<file path="config.mk">
export PLATFORM = ihp-sg13g2
export DESIGN_NAME = memory_bus_arbiter_flat
export DESIGN_NICKNAME = d
export VERILOG_FILES = /design/src/rtl/memory_bus_arbiter_if.sv /design/src/rtl/memory_bus_arbiter.sv /design/src/flat_wrapper.sv
export SDC_FILE = /design/constraint.sdc
export NUM_CORES = 1
export LEC_CHECK = 0
export BUFFER_PORTS_ARGS = -buffer_cell sg13g2_buf_2
export CORE_MARGIN = 20
export CORE_UTILIZATION = 45
export CTS_BUF_LIST = sg13g2_buf_16
export CTS_CLUSTER_SIZE = 4
export DETAILED_ROUTE_END_ITERATION = 7
export PLACE_DENSITY = 0.86
export SLEW_MARGIN = 20
export SYNTH_ARGS = -nofsm -noshare
export SYNTH_HDL_FRONTEND = slang
export SYNTH_SLANG_ARGS = --single-unit
</file>
<file path="constraint.sdc">
create_clock -name clk -period 1.2 [get_ports clk]
set_input_delay 0.24 -clock clk [delete_from_list [all_inputs] [get_ports clk]]
set_output_delay 0.24 -clock clk [all_outputs]
set_load 0.02 [all_outputs]
</file>
<file path="src/rtl/memory_bus_arbiter_if.sv">
// ----------------------------------------------------------------------------
// memory_bus_arbiter_if
//   Bundles the core-side request/response signals and the memory-side strobe
//   signals of the instruction/data memory arbiter.
//   Modports:
//     slave  - arbiter view: core requests and memory replies in; core
//              responses and memory strobes out.
//     master - environment view (core + memory): the opposite directions.
//   Signals:
//     instruction_request/address      fetch request and PC
//     instruction_response/data        fetch completion pulse and fetched word
//     data_memory_read/write           load/store request levels
//     data_address, write_data         load/store address and store data
//     data_memory_response, read_data  load/store completion pulse and result
//     mem_read/mem_write               memory strobes, held until mem_response
//     mem_address, mem_write_data      memory address and store data
//     mem_read_data, mem_response      memory read data and completion pulse
// ----------------------------------------------------------------------------
interface memory_bus_arbiter_if #(
    parameter int unsigned ADDR_WIDTH = 32,
    parameter int unsigned DATA_WIDTH = 32
);
    logic                  instruction_request;
    logic [ADDR_WIDTH-1:0] instruction_address;
    logic                  instruction_response;
    logic [DATA_WIDTH-1:0] instruction_data;
    logic                  data_memory_read;
    logic                  data_memory_write;
    logic [ADDR_WIDTH-1:0] data_address;
    logic [DATA_WIDTH-1:0] write_data;
    logic                  data_memory_response;
    logic [DATA_WIDTH-1:0] read_data;
    logic                  mem_read;
    logic                  mem_write;
    logic [ADDR_WIDTH-1:0] mem_address;
    logic [DATA_WIDTH-1:0] mem_write_data;
    logic [DATA_WIDTH-1:0] mem_read_data;
    logic                  mem_response;

    modport slave (
        input  instruction_request, instruction_address,
        input  data_memory_read, data_memory_write, data_address, write_data,
        input  mem_read_data, mem_response,
        output instruction_response, instruction_data,
        output data_memory_response, read_data,
        output mem_read, mem_write, mem_address, mem_write_data
    );

    modport master (
        output instruction_request, instruction_address,
        output data_memory_read, data_memory_write, data_address, write_data,
        output mem_read_data, mem_response,
        input  instruction_response, instruction_data,
        input  data_memory_response, read_data,
        input  mem_read, mem_write, mem_address, mem_write_data
    );
endinterface

</file>
<file path="src/rtl/memory_bus_arbiter.sv">
// ----------------------------------------------------------------------------
// memory_bus_arbiter
//   Shares one single-port memory between the instruction and data buses of
//   the core, with at most one transaction outstanding. Data requests win,
//   but after MAX_DATA_GRANTS consecutive data grants with a fetch waiting the
//   fetch is served (MAX_DATA_GRANTS = 0 gives strict data priority). A fetch
//   whose PC has moved by the time memory answers is dropped silently.
//   Ports:
//     clk     - clock, rising edge
//     reset   - asynchronous active-low reset
//     io_bus  - core and memory signals (memory_bus_arbiter_if.slave)
// ----------------------------------------------------------------------------
module memory_bus_arbiter #(
    parameter int unsigned ADDR_WIDTH      = 32,
    parameter int unsigned DATA_WIDTH      = 32,
    parameter int unsigned MAX_DATA_GRANTS = 4
) (
    input logic                  clk,
    input logic                  reset,
    memory_bus_arbiter_if.slave  io_bus
);

    localparam int unsigned CntW = (MAX_DATA_GRANTS > 0) ? $clog2(MAX_DATA_GRANTS + 1) : 1;
    localparam logic [CntW-1:0] MaxCnt = CntW'(MAX_DATA_GRANTS);

    typedef enum logic [2:0] {
        StIdle,
        StIbus,
        StDbus,
        StIdone,
        StDdone
    } state_e;

    state_e                r_state;
    logic [CntW-1:0]       r_grant_cnt;
    logic                  r_op_write;
    logic                  r_instruction_response;
    logic [DATA_WIDTH-1:0] r_instruction_data;
    logic                  r_data_memory_response;
    logic [DATA_WIDTH-1:0] r_read_data;
    logic                  r_mem_read;
    logic                  r_mem_write;
    logic [ADDR_WIDTH-1:0] r_mem_address;
    logic [DATA_WIDTH-1:0] r_mem_write_data;

    logic w_fetch_pend;
    logic w_data_pend;
    logic w_data_wins;

    assign w_fetch_pend = io_bus.instruction_request;
    assign w_data_pend  = io_bus.data_memory_read | io_bus.data_memory_write;
    // A waiting fetch only overrides data once the grant budget is spent.
    assign w_data_wins  = w_data_pend &&
                          ((MAX_DATA_GRANTS == 0) || (r_grant_cnt < MaxCnt) || !w_fetch_pend);

    always_ff @(posedge clk or negedge reset) begin
        if (!reset) begin
            r_state                <= StIdle;
            r_grant_cnt            <= '0;
            r_op_write             <= 1'b0;
            r_instruction_response <= 1'b0;
            r_instruction_data     <= '0;
            r_data_memory_response <= 1'b0;
            r_read_data            <= '0;
            r_mem_read             <= 1'b0;
            r_mem_write            <= 1'b0;
            r_mem_address          <= '0;
            r_mem_write_data       <= '0;
        end else begin
            r_instruction_response <= 1'b0;
            r_data_memory_response <= 1'b0;
            unique case (r_state)
                StIdle: begin
                    if (w_data_wins) begin
                        r_state          <= StDbus;
                        // Write takes precedence when both strobes are high.
                        r_op_write       <= io_bus.data_memory_write;
                        r_mem_write      <= io_bus.data_memory_write;
                        r_mem_read       <= !io_bus.data_memory_write;
                        r_mem_address    <= io_bus.data_address;
                        r_mem_write_data <= io_bus.write_data;
                        if (w_fetch_pend && (r_grant_cnt != MaxCnt)) begin
                            r_grant_cnt <= r_grant_cnt + 1'b1;
                        end
                    end else if (w_fetch_pend) begin
                        r_state       <= StIbus;
                        r_mem_read    <= 1'b1;
                        r_mem_address <= io_bus.instruction_address;
                        r_grant_cnt   <= '0;
                    end
                end
                StIbus: begin
                    if (io_bus.mem_response) begin
                        r_state            <= StIdone;
                        r_mem_read         <= 1'b0;
                        r_instruction_data <= io_bus.mem_read_data;
                        // r_mem_address still holds the fetched PC; a moved PC marks it stale.
                        r_instruction_response <= (io_bus.instruction_address == r_mem_address);
                    end
                end
                StDbus: begin
                    if (io_bus.mem_response) begin
                        r_state                <= StDdone;
                        r_mem_read             <= 1'b0;
                        r_mem_write            <= 1'b0;
                        r_data_memory_response <= 1'b1;
                        if (!r_op_write) begin
                            r_read_data <= io_bus.mem_read_data;
                        end
                    end
                end
                StIdone, StDdone: begin
                    r_state <= StIdle;
                end
                default: begin
                    r_state <= StIdle;
                end
            endcase
        end
    end

    assign io_bus.instruction_response = r_instruction_response;
    assign io_bus.instruction_data     = r_instruction_data;
    assign io_bus.data_memory_response = r_data_memory_response;
    assign io_bus.read_data            = r_read_data;
    assign io_bus.mem_read             = r_mem_read;
    assign io_bus.mem_write            = r_mem_write;
    assign io_bus.mem_address          = r_mem_address;
    assign io_bus.mem_write_data       = r_mem_write_data;

endmodule

</file>
<file path="src/flat_wrapper.sv">
// flat-port wrapper written by rule: the top's interface ports become plain ports
module memory_bus_arbiter_flat 
#(
    parameter int unsigned ADDR_WIDTH      = 32,
    parameter int unsigned DATA_WIDTH      = 32,
    parameter int unsigned MAX_DATA_GRANTS = 4
)
  (clk, reset, io_bus_instruction_request, io_bus_instruction_address, io_bus_data_memory_read, io_bus_data_memory_write, io_bus_data_address, io_bus_write_data, io_bus_mem_read_data, io_bus_mem_response, io_bus_instruction_response, io_bus_instruction_data, io_bus_data_memory_response, io_bus_read_data, io_bus_mem_read, io_bus_mem_write, io_bus_mem_address, io_bus_mem_write_data);
  memory_bus_arbiter_if #(.ADDR_WIDTH(ADDR_WIDTH), .DATA_WIDTH(DATA_WIDTH)) io_bus_i ();
  input logic clk;
  input logic reset;
  input wire logic [$bits(io_bus_i.instruction_request)-1:0] io_bus_instruction_request;
  input wire logic [$bits(io_bus_i.instruction_address)-1:0] io_bus_instruction_address;
  input wire logic [$bits(io_bus_i.data_memory_read)-1:0] io_bus_data_memory_read;
  input wire logic [$bits(io_bus_i.data_memory_write)-1:0] io_bus_data_memory_write;
  input wire logic [$bits(io_bus_i.data_address)-1:0] io_bus_data_address;
  input wire logic [$bits(io_bus_i.write_data)-1:0] io_bus_write_data;
  input wire logic [$bits(io_bus_i.mem_read_data)-1:0] io_bus_mem_read_data;
  input wire logic [$bits(io_bus_i.mem_response)-1:0] io_bus_mem_response;
  output wire logic [$bits(io_bus_i.instruction_response)-1:0] io_bus_instruction_response;
  output wire logic [$bits(io_bus_i.instruction_data)-1:0] io_bus_instruction_data;
  output wire logic [$bits(io_bus_i.data_memory_response)-1:0] io_bus_data_memory_response;
  output wire logic [$bits(io_bus_i.read_data)-1:0] io_bus_read_data;
  output wire logic [$bits(io_bus_i.mem_read)-1:0] io_bus_mem_read;
  output wire logic [$bits(io_bus_i.mem_write)-1:0] io_bus_mem_write;
  output wire logic [$bits(io_bus_i.mem_address)-1:0] io_bus_mem_address;
  output wire logic [$bits(io_bus_i.mem_write_data)-1:0] io_bus_mem_write_data;
  assign io_bus_i.instruction_request = io_bus_instruction_request;
  assign io_bus_i.instruction_address = io_bus_instruction_address;
  assign io_bus_i.data_memory_read = io_bus_data_memory_read;
  assign io_bus_i.data_memory_write = io_bus_data_memory_write;
  assign io_bus_i.data_address = io_bus_data_address;
  assign io_bus_i.write_data = io_bus_write_data;
  assign io_bus_i.mem_read_data = io_bus_mem_read_data;
  assign io_bus_i.mem_response = io_bus_mem_response;
  assign io_bus_instruction_response = io_bus_i.instruction_response;
  assign io_bus_instruction_data = io_bus_i.instruction_data;
  assign io_bus_data_memory_response = io_bus_i.data_memory_response;
  assign io_bus_read_data = io_bus_i.read_data;
  assign io_bus_mem_read = io_bus_i.mem_read;
  assign io_bus_mem_write = io_bus_i.mem_write;
  assign io_bus_mem_address = io_bus_i.mem_address;
  assign io_bus_mem_write_data = io_bus_i.mem_write_data;
  memory_bus_arbiter #(.ADDR_WIDTH(ADDR_WIDTH), .DATA_WIDTH(DATA_WIDTH), .MAX_DATA_GRANTS(MAX_DATA_GRANTS)) u_core (.clk(clk), .reset(reset), .io_bus(io_bus_i));
endmodule
</file>
After elaboration in Yosys (flattened, before gate mapping)
Cells that the tools add are included.
- input port bits: 134
- bits in registers: 139
- logic and storage cells: 63
- magnitude comparators: 1
- bitwise operators: 2
- add/subtract/negate cells: 1
- reductions and logical operators: 18
- equality and inequality tests: 10
- muxes and demuxes: 20
- operators by type and width (cell ; number):
    32-bit two-way mux ; 2
    32-bit equality test ; 1
    3-bit two-way mux ; 7
    3-bit AND reduction ; 5
    3-bit one-hot mux with 3 select lines ; 1
    1-bit two-way mux ; 8
    2-bit != test (second input constant) ; 3
    2-bit AND reduction ; 3
    2-bit nonzero test ; 3
    2-bit by 1-bit != test with 1-bit output (second input constant) ; 2
    1-bit one-hot mux with 2 select lines ; 2
    3-bit by 1-bit adder with 3-bit output (second input constant) ; 1
    3-bit by 1-bit equality test with 1-bit output (second input constant) ; 1
    3-bit by 2-bit equality test with 1-bit output (second input constant) ; 1
    3-bit logical NOT ; 1
    3-bit less-than comparator (second input constant) ; 1
    3-bit by 2-bit != test with 1-bit output (second input constant) ; 1
    3-bit != test (second input constant) ; 1
    1-bit logical AND ; 2
    1-bit logical NOT ; 2
    2-bit OR reduction ; 1
    1-bit logical OR ; 1
    1-bit inverter ; 1
    1-bit OR ; 1

Depth between registers and ports, before layout
Gate-level depths: netlist (run 1).
- depth after elaboration: 5
- mapped depth: 7
- mapped depth without buffers: 4

Least setup slack after synthesis (run 1)
No wires, ideal clock.
- path kind: reg2reg
- start: register u_core.r_state[0]
- end: register u_core.r_read_data[0] (netlist: u_core.io_bus.read_data[0])
- data required time: 1.078 ns
- library setup time: 0.122 ns
- cell stages (with the launch flop): 8
- data arrival time: 0.999 ns
- clock period less this slack: 1.121 ns
- path buffers: 3
- path slack: 0.079 ns
- path through: dfrbpq_1 buf_16 nand2b_2 or3_1 buf_4 nor2_2 buf_8 mux2_1
- word-level cells in the longest chain between the ends: 2
- RTL lines (element ; RTL line ; source):
    start, declared ; memory_bus_arbiter.sv:34 ; state_e r_state;
    start signal, assigned ; memory_bus_arbiter.sv:58 ; r_state <= StIdle;
    start signal, assigned ; memory_bus_arbiter.sv:75 ; r_state <= StDbus;
    start signal, assigned ; memory_bus_arbiter.sv:86 ; r_state <= StIbus;
    3-bit by 2-bit equality test with 1-bit output ; memory_bus_arbiter.sv:72 ; unique case (r_state)
    3-bit AND reduction (no line) ; -- ;
    end signal, assigned ; memory_bus_arbiter.sv:108 ; r_read_data <= io_bus.mem_read_data;
    end, declared ; memory_bus_arbiter.sv:40 ; logic [DATA_WIDTH-1:0] r_read_data;
No other way between the ends.
A chain may end at the register's enable or synchronous reset.

Worst setup path after layout (run 1)
- start: register u_core.r_grant_cnt[2]
- end: register u_core.r_mem_address[21] (netlist: u_core.io_bus.mem_address[21])
- word-level cells in the longest chain between the ends: 5
- elaborated cells on any way between the ends: 6
- classes of those cells: order compare: 1; mux: 1; reduce/logical: 4
- RTL lines (element ; RTL line ; source):
    start, declared ; memory_bus_arbiter.sv:35 ; logic [CntW-1:0] r_grant_cnt;
    start signal, assigned ; memory_bus_arbiter.sv:83 ; r_grant_cnt <= r_grant_cnt + 1'b1;
    3-bit less-than comparator * ; memory_bus_arbiter.sv:54 ; ((MAX_DATA_GRANTS == 0) || (r_grant_cnt < MaxCnt) || !w_fetch_pend);
    1-bit logical OR * ; memory_bus_arbiter.sv:54 ;
    1-bit logical AND * ; memory_bus_arbiter.sv:53 ; assign w_data_wins = w_data_pend &&
    2-bit nonzero test (no line) ; -- ;
    2-bit AND reduction (no line) ; -- ;
    end signal, assigned ; memory_bus_arbiter.sv:80 ; r_mem_address <= io_bus.data_address;
    end signal, assigned ; memory_bus_arbiter.sv:88 ; r_mem_address <= io_bus.instruction_address;
    end, declared ; memory_bus_arbiter.sv:43 ; logic [ADDR_WIDTH-1:0] r_mem_address;
Mark *: on every way between the ends. The rest lies on a longest branch, timed or not.

==> results of run 1 <==
[power breakdown]
group | switching, W | total, W | internal [W]
registers | 0.000964 | 0.0104 | 0.00942
logic | 0.00321 | 0.00666 | 0.00346
clock network | 0.00200 | 0.00793 | 0.00593
total | 0.00617 | 0.0250 | 0.0188
[sequential cells by signal, summed over array words and instances (netlist names)]
register / count
u_core.io_bus.instruction_data: 32
u_core.io_bus.mem_address: 32
u_core.io_bus.mem_write_data: 32
u_core.io_bus.read_data: 32
u_core.r_grant_cnt: 3
u_core.r_state: 3
u_core.io_bus.data_memory_response: 1
u_core.io_bus.instruction_response: 1
u_core.io_bus.mem_read: 1
u_core.io_bus.mem_write: 1
u_core.r_op_write: 1
[worst max path at each step]
stage,end,depth (start not counted),slack [ns]
2_1_floorplan,u_core.io_bus.read_data[0],7,0.08
3_3_place_gp,u_core.io_bus.mem_address[20],7,-0.04
3_5_place_dp,u_core.io_bus.mem_write_data[14],8,-0.15
4_1_cts,u_core.io_bus.mem_write_data[17],6,0.03
5_1_grt,u_core.io_bus.instruction_data[21],4,0.006
6_report,u_core.io_bus.mem_address[21],6,0.09
[critical path: stages, from the launching register on]
cell,delay [ns]
dfrbpq_1,0.21
and2_1,0.11
nor2_2,0.09
buf_4,0.14
buf_2,0.13
mux2_1,0.19
mux2_1,0.12
[metal layers]
layer   track usage  vias to the layer above
Metal2       0.2132                     2127
Metal1            -                     2290
Metal5            0                        -
Metal4    0.0007988                        0
Metal3       0.1534                       40
[area by class of cell]
class                      instances  area, µm²
multi-input combinational        242       3888
clock buffer                      49       2223
inverter                           6      34.47
timing repair buffer             329       3021
fill                             985       7622
sequential                       139       6811
clock inverter                    11      59.88
[through the flow]
step | total power (W) | cells
6_report | 0.02497 | 776
4_1_cts | 0.02504 | 776
2_1_floorplan | 0.01446 | 408
3_3_place_gp | 0.01679 | 714
5_1_grt | 0.02584 | 776
3_5_place_dp | 0.01704 | 715
[cells by family after synthesis]
family,after synthesis,share of synthesized area
AO/OA/AOI/OAI,9,0.007841
multiplexers,162,0.2649
XOR/XNOR,32,0.04182
flip-flops,139,0.6130
buffers and inverters,27,0.03822
AND/OR/NAND/NOR,39,0.03414
[cell usage in the layout, fill, tap and decap left out, types with 2 or more instances in the layout]
master | netlist | routed
a21oi_1 | 3 | 3
buf_1 | 0 | 29
buf_16 | 1 | 49
buf_2 | 5 | 287
buf_4 | 6 | 11
buf_8 | 9 | 2
dfrbpq_1 | 139 | 138
inv_1 | 5 | 16
mux2_1 | 160 | 160
mux2_2 | 2 | 2
nand2_1 | 8 | 8
nand3_1 | 3 | 3
nand4_1 | 3 | 3
nor2_1 | 3 | 2
nor2_2 | 2 | 3
nor3_1 | 4 | 4
nor4_1 | 8 | 7
o21ai_1 | 5 | 5
or2_1 | 2 | 2
xnor2_1 | 3 | 3
xor2_1 | 29 | 29
[repair_timing]
item                       4_1_cts  5_1_grt
pin swaps                        1        0
setup buffers                    1        0
setup endpoints to repair       16       18
resized for setup                2        7
==> metrics.cfg, run 1 <==
[clock_tree]
htreeDepth=5
cts_buffer_depth=3
cts_inserted_buffers=49
clkTransAtPathRegs_ns=0.02
hold_buffers=0
clkLatencyLatePin_ns=0.29
cts_root_buf=buf_16
cts.sinks=139
cts_tree=done

[timing]
totalNegativeSetupSlack_ns=0
setup_slack_ns=0.08502
holdWs_ns=0.1471
drv_fanout=1
period_minus_slack_ns=1.115
finalSetupViolCount=0
rsz0062_at_grt=false
worst_pin_slew_ns=0.2475
fin_worst_skew_ns=0.008200
finalHoldViolCount=0
timing.slew.headroom=0.9013
post-route-period-util=0.9291
fmax_mhz=896.9
slew_violations=0

[global_route]
antenna_found_initial=0
overflow=0
grt_pass1_vias=5046
grt_pass1_wl_um=38830
grtUsageTotal=0.09023
grt_max_degree=17

[synthesis]
avgSynthCellArea_um2=27.22
yosysSeqAreaShare=0.6130
yosysWarningCount=1
ys_seq_elements=139
synth_commonest_cells=mux2_1 (160), dfrbpq_1 (139), xor2_1 (29)
yosysTopAreaCell=dfrbpq_1
synth_nets=542
yosys-top-cells-area=dfrbpq_1 (61%), mux2_1 (26%), xor2_1 (3.8%)
synth.most_common_cell=mux2_1
synth.distinct_cells=28
synth_top_area_share=0.6130
synthCells=408
ys.flop_type=dfrbpq_1
syn_area_um2=11110

[worst_hold_path]
hold_depth=2
worstHoldPathType=primary input to register
min_from=io_bus_write_data[27]
min_to=u_core.io_bus.mem_write_data[27]

[pwr]
ir_drop_mv=15.40
p_leak_nw=650.7
power.density_cell_area_nw_per_um2=1557

[placed_design]
hpwl_um=21450
gp_congestion=0.6288
port_buffers=265
place_ws_ns=-0.1520
placed_area_um2=13710

[floorplan]
die_w_um=197.1
dieArea_um2=38850
core_um2=23660
start_util=0.4695
rows=40
ios=266
n_tap_cell=0
dieHeight_um=197.1

[routing]
drtAntennaViolNets=0
drtIter0Drc=197
wl_per_cell_um=34.51
drc=0
routed_wl_um=26780
vias=4457
metal4_length_um=210
wl_metal3_um=12670
firstDrtPassIters=4
highest_layer=Metal4
vias_per_cell=5.744
metal2_length_um=13890

[setup_path]
rr_worst_depth=6
crit_type=register to register
path_max_fanout=6
critical_path_required_ns=1.36
reg2reg_to=u_core.io_bus.mem_address[21]
startpoint_type=register
r2r_start=u_core.r_grant_cnt[2]
endpoint_kind=register
crit_start=u_core.r_grant_cnt[2]
critical_path_arrival_ns=1.28
r2r_slack_ns=0.09

[cells_and_area]
final_util=0.6778
final_area_um2=16040
drive_gt1_frac=0.4639
flow.area_growth_from_synthesis_pct=44.38
antenna_cells=0
nNetsFinal=901

[job]
cap_viol_max_count=0

[outcome]
failed_checks=max-fanout violations
status=complete, but fails checks

Power figures use the tool's default switching activity.
==> run 2, diff against run 1 <==
--- a/config.mk
+++ b/config.mk
@@ -12,6 +12,7 @@
 export CTS_CLUSTER_SIZE = 4
 export DETAILED_ROUTE_END_ITERATION = 7
 export PLACE_DENSITY = 0.86
+export REMOVE_ABC_BUFFERS = 1
 export SLEW_MARGIN = 20
 export SYNTH_ARGS = -nofsm -noshare
 export SYNTH_HDL_FRONTEND = slang
==> metrics.cfg, run 2 (same netlist as run 1, synthesis figures left out) <==
[worst_hold_path]
hold_depth=2  ; unchanged
min_to=u_core.io_bus.mem_write_data[0]
worstHoldPathType=primary input to register
min_from=io_bus_write_data[0]

[cells_and_area]
antenna_cells=0  ; unchanged
drive_gt1_frac=0.4673  ; +0.003348
final_common_cell=buf_2
fillCellCount=959  ; -2.6%
nNetsFinal=904  ; +0.33%
flow.area_growth_from_synthesis_pct=45.90
layout_common_cells=buf_2 (283), mux2_1 (160), dfrbpq_1 (138)

[routing]
drtAntennaViolNets=0  ; unchanged
wl_per_cell_um=34.85  ; +1.0%
vias=4470  ; +0.29%
drc=0  ; unchanged
routed_wl_um=27150  ; +1.4%
drtIter0Drc=179  ; -9.1%
firstDrtPassIters=4  ; unchanged
vias_per_cell=5.738  ; about the same

[clock_tree]
cts_buffer_depth=3  ; unchanged
cts_root_buf=buf_16
cts.sinks=139  ; unchanged
htreeDepth=5  ; unchanged
cts_tree=done
clkLatencyLatePin_ns=0.28  ; about the same
clkTransAtPathRegs_ns=0.02  ; about the same
cts_inserted_buffers=49  ; unchanged

[setup_path]
path_max_fanout=8  ; +2
endpoint_kind=register
startpoint_type=register
r2r_start=u_core.r_state[0]
crit_type=register to register
cp_slowest_stage_delay_ns=0.22  ; about the same
critical_path_arrival_ns=1.30  ; +0.02 ns
worstPathBufferInverterCount=2  ; unchanged
crit_path_top_delay_cell=dfrbpq_1
critical_path_required_ns=1.36  ; about the same
path_cells=nor3_2 > nand3b_1 > buf_4 > buf_1 > mux2_1
rr_worst_depth=5  ; -1
reg2reg_to=u_core.io_bus.mem_write_data[25]
r2r_slack_ns=0.06  ; -0.02 ns
crit_family=buffers and inverters

[pwr]
ir_drop_mv=18.39  ; +19%
intPower_w=0.01895  ; +0.78%
power.density_cell_area_nw_per_um2=1552  ; -0.33%
seq_power_share=0.413  ; -0.003
switchingPower_w=0.006198  ; +0.53%
p_leak_nw=648.5  ; -0.33%
finalPower_w=0.02515  ; +0.72%
clock_power_share=0.316  ; about the same
switching_share=0.2464  ; -0.0004553
comb_power_share=0.271  ; +0.004

[floorplan]
dieHeight_um=197.1  ; unchanged
dieArea_um2=38850  ; unchanged
die_w_um=197.1  ; unchanged
n_tap_cell=0  ; unchanged
ios=266  ; unchanged
rows=40  ; unchanged
start_util=0.4695  ; unchanged
core_um2=23660  ; unchanged

[timing]
fin_worst_skew_ns=0.006644  ; -0.001555 ns
timing.slew.headroom=0.9094  ; +0.008141
holdWs_ns=0.1485  ; +0.001379 ns
finalHoldViolCount=0  ; unchanged
worst_pin_slew_ns=0.2271  ; -0.02041 ns
drv_fanout=1  ; unchanged
period_minus_slack_ns=1.137  ; +0.02156 ns
rsz0062_at_grt=false
fmax_mhz=879.9  ; -1.9%
post-route-period-util=0.9471  ; +0.01796
finalSetupViolCount=0  ; unchanged
slew_violations=0  ; unchanged

[global_route]
overflow=0  ; unchanged
grt_max_degree=17  ; unchanged
grt_pass1_wl_um=39960  ; +2.9%
grtUsageTotal=0.09221  ; +0.001974
antenna_found_initial=0  ; unchanged
grt_pass1_vias=5048  ; +0.040%

[job]
cap_viol_max_count=0  ; unchanged

[outcome]
failed_checks=max-fanout violations
status=complete, but fails checks

[placed_design]
hpwl_um=21010  ; -2.0%
port_buffers=265  ; unchanged
gp_congestion=0.6277  ; -0.17%

run 2: cell types whose count changed in the layout (fill, tap and decap cells not counted):
cell	previous run	this run
nor4_2	1	2
nor4_1	7	6
or2_1	2	0
nor2_1	2	3
buf_8	2	13
or2_2	1	3
nor2_2	3	2
buf_4	11	6
buf_1	29	30
buf_2	287	283
run 2: metal layers:
metal   global-route usage  up-vias  wire [µm]
Metal4           0.0004565        2        239
Metal1                   -     2309          -
Metal2              0.2331     2106      14890
Metal5                   0        -          5
Metal3              0.1452       53      12020
run 2: worst max path at each step:
stage	start	endpoint	slack [ns]	cells past startpoint
after floorplan	u_core.r_state[1]	u_core.io_bus.mem_write_data[0]	-0.71	3
after global placement	io_bus_mem_response	u_core.io_bus.instruction_response	-0.03	5
after detailed placement	io_bus_data_memory_write	u_core.io_bus.mem_write_data[27]	-0.04	6
after CTS	u_core.r_state[1]	u_core.io_bus.instruction_response	0.002	4
after global routing	u_core.r_state[0]	u_core.io_bus.mem_write_data[25]	0.0006	5
final	u_core.r_state[0]	u_core.io_bus.mem_write_data[25]	0.06	5
run 2: layout make-up:
cell class | instances | area [µm²] | share of cell area
Sequential cell | 139 | 6811 | 0.4203
Multi-Input combinational cell | 242 | 3899 | 0.2406
Timing Repair Buffer | 332 | 3179 | 0.1961
Clock buffer | 49 | 2223 | 0.1371
Clock inverter | 11 | 59.88 | 0.003695
Inverter | 6 | 34.47 | 0.002127
run 2: repair_timing:
action                                  4_1_cts  5_1_grt
endpoints found under the setup margin        1       38
hold buffers                                  0        0
setup buffers                                 0        3
pin swaps                                     1        1
resized for setup                             0        6
run 2: power by group through the flow:
stage,Clock [W],Sequential (W),Combinational [W]
CTS,0.00800,0.0104,0.00685
detailed placement,0,0.0104,0.00680
finish,0.00794,0.0104,0.00683
global placement,0,0.0103,0.00665
floorplan,0,0.0114,0.00284
global route,0.00822,0.0106,0.00728
run 2: metrics by stage:
stage / cell area, µm² / setup TNS (ns) / setup WS (ns) / util / instances
finish: 16210 / 0 / 0.06347 / 0.6850 / 779
global route: 16210 / 0 / 0.0005900 / 0.6850 / 779
CTS: 16160 / 0 / 0.002099 / 0.6828 / 776
detailed placement: 13870 / -0.3113 / -0.04432 / 0.5864 / 716
global placement: 13870 / -0.03400 / -0.03400 / 0.5864 / 716
floorplan: 10720 / -56.03 / -0.7057 / - / 387
==> run 3, diff against run 2 <==
--- a/config.mk
+++ b/config.mk
@@ -6,7 +6,6 @@
 export NUM_CORES = 1
 export LEC_CHECK = 0
 export BUFFER_PORTS_ARGS = -buffer_cell sg13g2_buf_2
-export CORE_MARGIN = 20
 export CORE_UTILIZATION = 45
 export CTS_BUF_LIST = sg13g2_buf_16
 export CTS_CLUSTER_SIZE = 4
==> metrics.cfg, run 3 (same netlist as run 1, synthesis figures left out) <==
[job]
cap_viol_max_count=0  ; unchanged

[setup_path]
crit_path_top_delay_cell=dfrbpq_1
startpoint_type=register
critical_path_required_ns=1.34  ; -0.02 ns
path_cells=or2_1 > nor4_2 > nand4_1 > nor4_1
path_max_fanout=7  ; -1
crit_type=register to register
endpoint_kind=register
critical_path_arrival_ns=1.29  ; about the same
cp_slowest_stage_delay_ns=0.23  ; about the same

[timing]
finalSetupViolCount=0  ; unchanged
rsz0062_at_grt=false
holdWs_ns=0.1503  ; +0.001765 ns
timing.slew.headroom=0.8833  ; -0.02616
fin_worst_skew_ns=0.005006  ; -0.001639 ns
period_minus_slack_ns=1.149  ; +0.01210 ns
worst_pin_slew_ns=0.2926  ; +0.06558 ns
slew_violations=0  ; unchanged
post-route-period-util=0.9572  ; +0.01008
totalNegativeSetupSlack_ns=0  ; unchanged
drv_fanout=1  ; unchanged
fmax_mhz=870.6  ; -1.1%
finalHoldViolCount=0  ; unchanged

[cells_and_area]
stdcell_count=775  ; -0.51%
flow.area_growth_from_synthesis_pct=46.19
antenna_cells=0  ; unchanged
drive_gt1_frac=0.4684  ; +0.001121
nNetsFinal=900  ; -0.44%
final_common_cell=buf_2
layout_common_cells=buf_2 (280), mux2_1 (160), dfrbpq_1 (139)

[global_route]
grt_pass1_wl_um=38570  ; -3.5%
antenna_found_initial=0  ; unchanged
grt_max_degree=17  ; unchanged
grt_pass1_vias=4949  ; -2.0%
grtUsageTotal=0.09308  ; +0.0008715
overflow=0  ; unchanged

[routing]
vias_per_cell=5.770  ; +0.56%
vias=4472  ; +0.045%
routed_wl_um=26300  ; -3.1%
drtAntennaViolNets=0  ; unchanged
drc=0  ; unchanged
wl_per_cell_um=33.94  ; -2.6%
firstDrtPassIters=4  ; unchanged
drtIter0Drc=171  ; -4.5%

[outcome]
failed_checks=max-fanout violations
status=complete, but fails checks

[floorplan]
dieArea_um2=36910  ; -5.0%
start_util=0.4580  ; -0.01145
rows=41  ; +2.5%
dieHeight_um=192.1  ; -2.5%
ios=266  ; unchanged
die_w_um=192.1  ; -2.5%
core_um2=24250  ; +2.5%
n_tap_cell=0  ; unchanged

[pwr]
ir_drop_mv=17.70  ; -3.8%
p_leak_nw=680.0  ; +4.8%
power.density_cell_area_nw_per_um2=1548  ; -0.25%

[clock_tree]
htreeDepth=5  ; unchanged
cts_tree=done
hold_buffers=0  ; unchanged
cts_inserted_buffers=49  ; unchanged
clkLatencyLatePin_ns=0.28  ; about the same
cts.sinks=139  ; unchanged
cts_root_buf=buf_16
cts_buffer_depth=3  ; unchanged
clkTransAtPathRegs_ns=0.02  ; about the same

[placed_design]
gp_congestion=0.5810  ; -7.4%
port_buffers=265  ; unchanged
placedCellCount=713  ; -0.42%
hpwl_um=20330  ; -3.3%

[worst_hold_path]
worstHoldPathType=primary input to register

## run 3: cell type report
class / count / area [µm²]
Inverter: 6 / 34.47
Clock inverter: 11 / 59.88
Sequential cell: 139 / 6809
Multi-Input combinational cell: 242 / 3890
Timing Repair Buffer: 328 / 3222
Fill cell: 1026 / 8012
Clock buffer: 49 / 2223
## run 3: per-layer routing
layer   part of all wire  vias to the layer above  wire (µm)  global-route usage
Metal1                 -                     2296          -                   -
Metal2              0.55                     2109      14380              0.2330
Metal3              0.44                       67      11580              0.1473
Metal4             0.013                        0        344           0.0008459
Metal5                 0                        -          0                   0
## run 3: timing repair
item / CTS / global route
resized for setup: 0 / 5
endpoints found under the setup margin: 1 / 16
setup buffers: 0 / 2
pin swaps: 1 / 2
## run 3: worst max-delay path, delay by kind of cell (launching register included)
kind / cells / cell delay, ns
flip-flops: 1 / 0.23
AND/OR/NAND/NOR: 4 / 0.78
## run 3: final timing paths
check | slack, ns | to | start | cells past startpoint
max in group asynchronous | 0.53 | u_core.r_state[0] | reset | 3
min reg2reg | 0.30 | u_core.r_grant_cnt[1] | u_core.r_grant_cnt[1] | 1
max reg2reg | 0.05 | u_core.io_bus.instruction_response | u_core.r_state[1] | 4
min in group asynchronous | 0.31 | u_core.io_bus.read_data[19] | reset | 2
max | 0.05 | u_core.io_bus.instruction_response | u_core.r_state[1] | 4
min | 0.15 | u_core.io_bus.mem_write_data[20] | io_bus_write_data[20] | 2
## run 3: report_power, final
| group | internal (W) | switching, W |
|---|---|---|
| clock network | 0.00593 | 0.00202 |
| registers | 0.00942 | 0.00101 |
| logic | 0.00361 | 0.00315 |
| total | 0.0190 | 0.00618 |
## run 3: stage by stage
| stage | setup slack [ns] | instance area [µm²] | utilization | total power (W) |
|---|---|---|---|---|
| global placement | -0.006509 | 13910 | 0.5738 | 0.01691 |
| global route | 0.001340 | 16240 | 0.6696 | 0.02603 |
| detailed placement | -0.04020 | 13910 | 0.5738 | 0.01715 |
| CTS | 0.01594 | 16200 | 0.6679 | 0.02525 |
| finish | 0.05137 | 16240 | 0.6696 | 0.02514 |
| floorplan | -0.7057 | 10720 | - | 0.01421 |
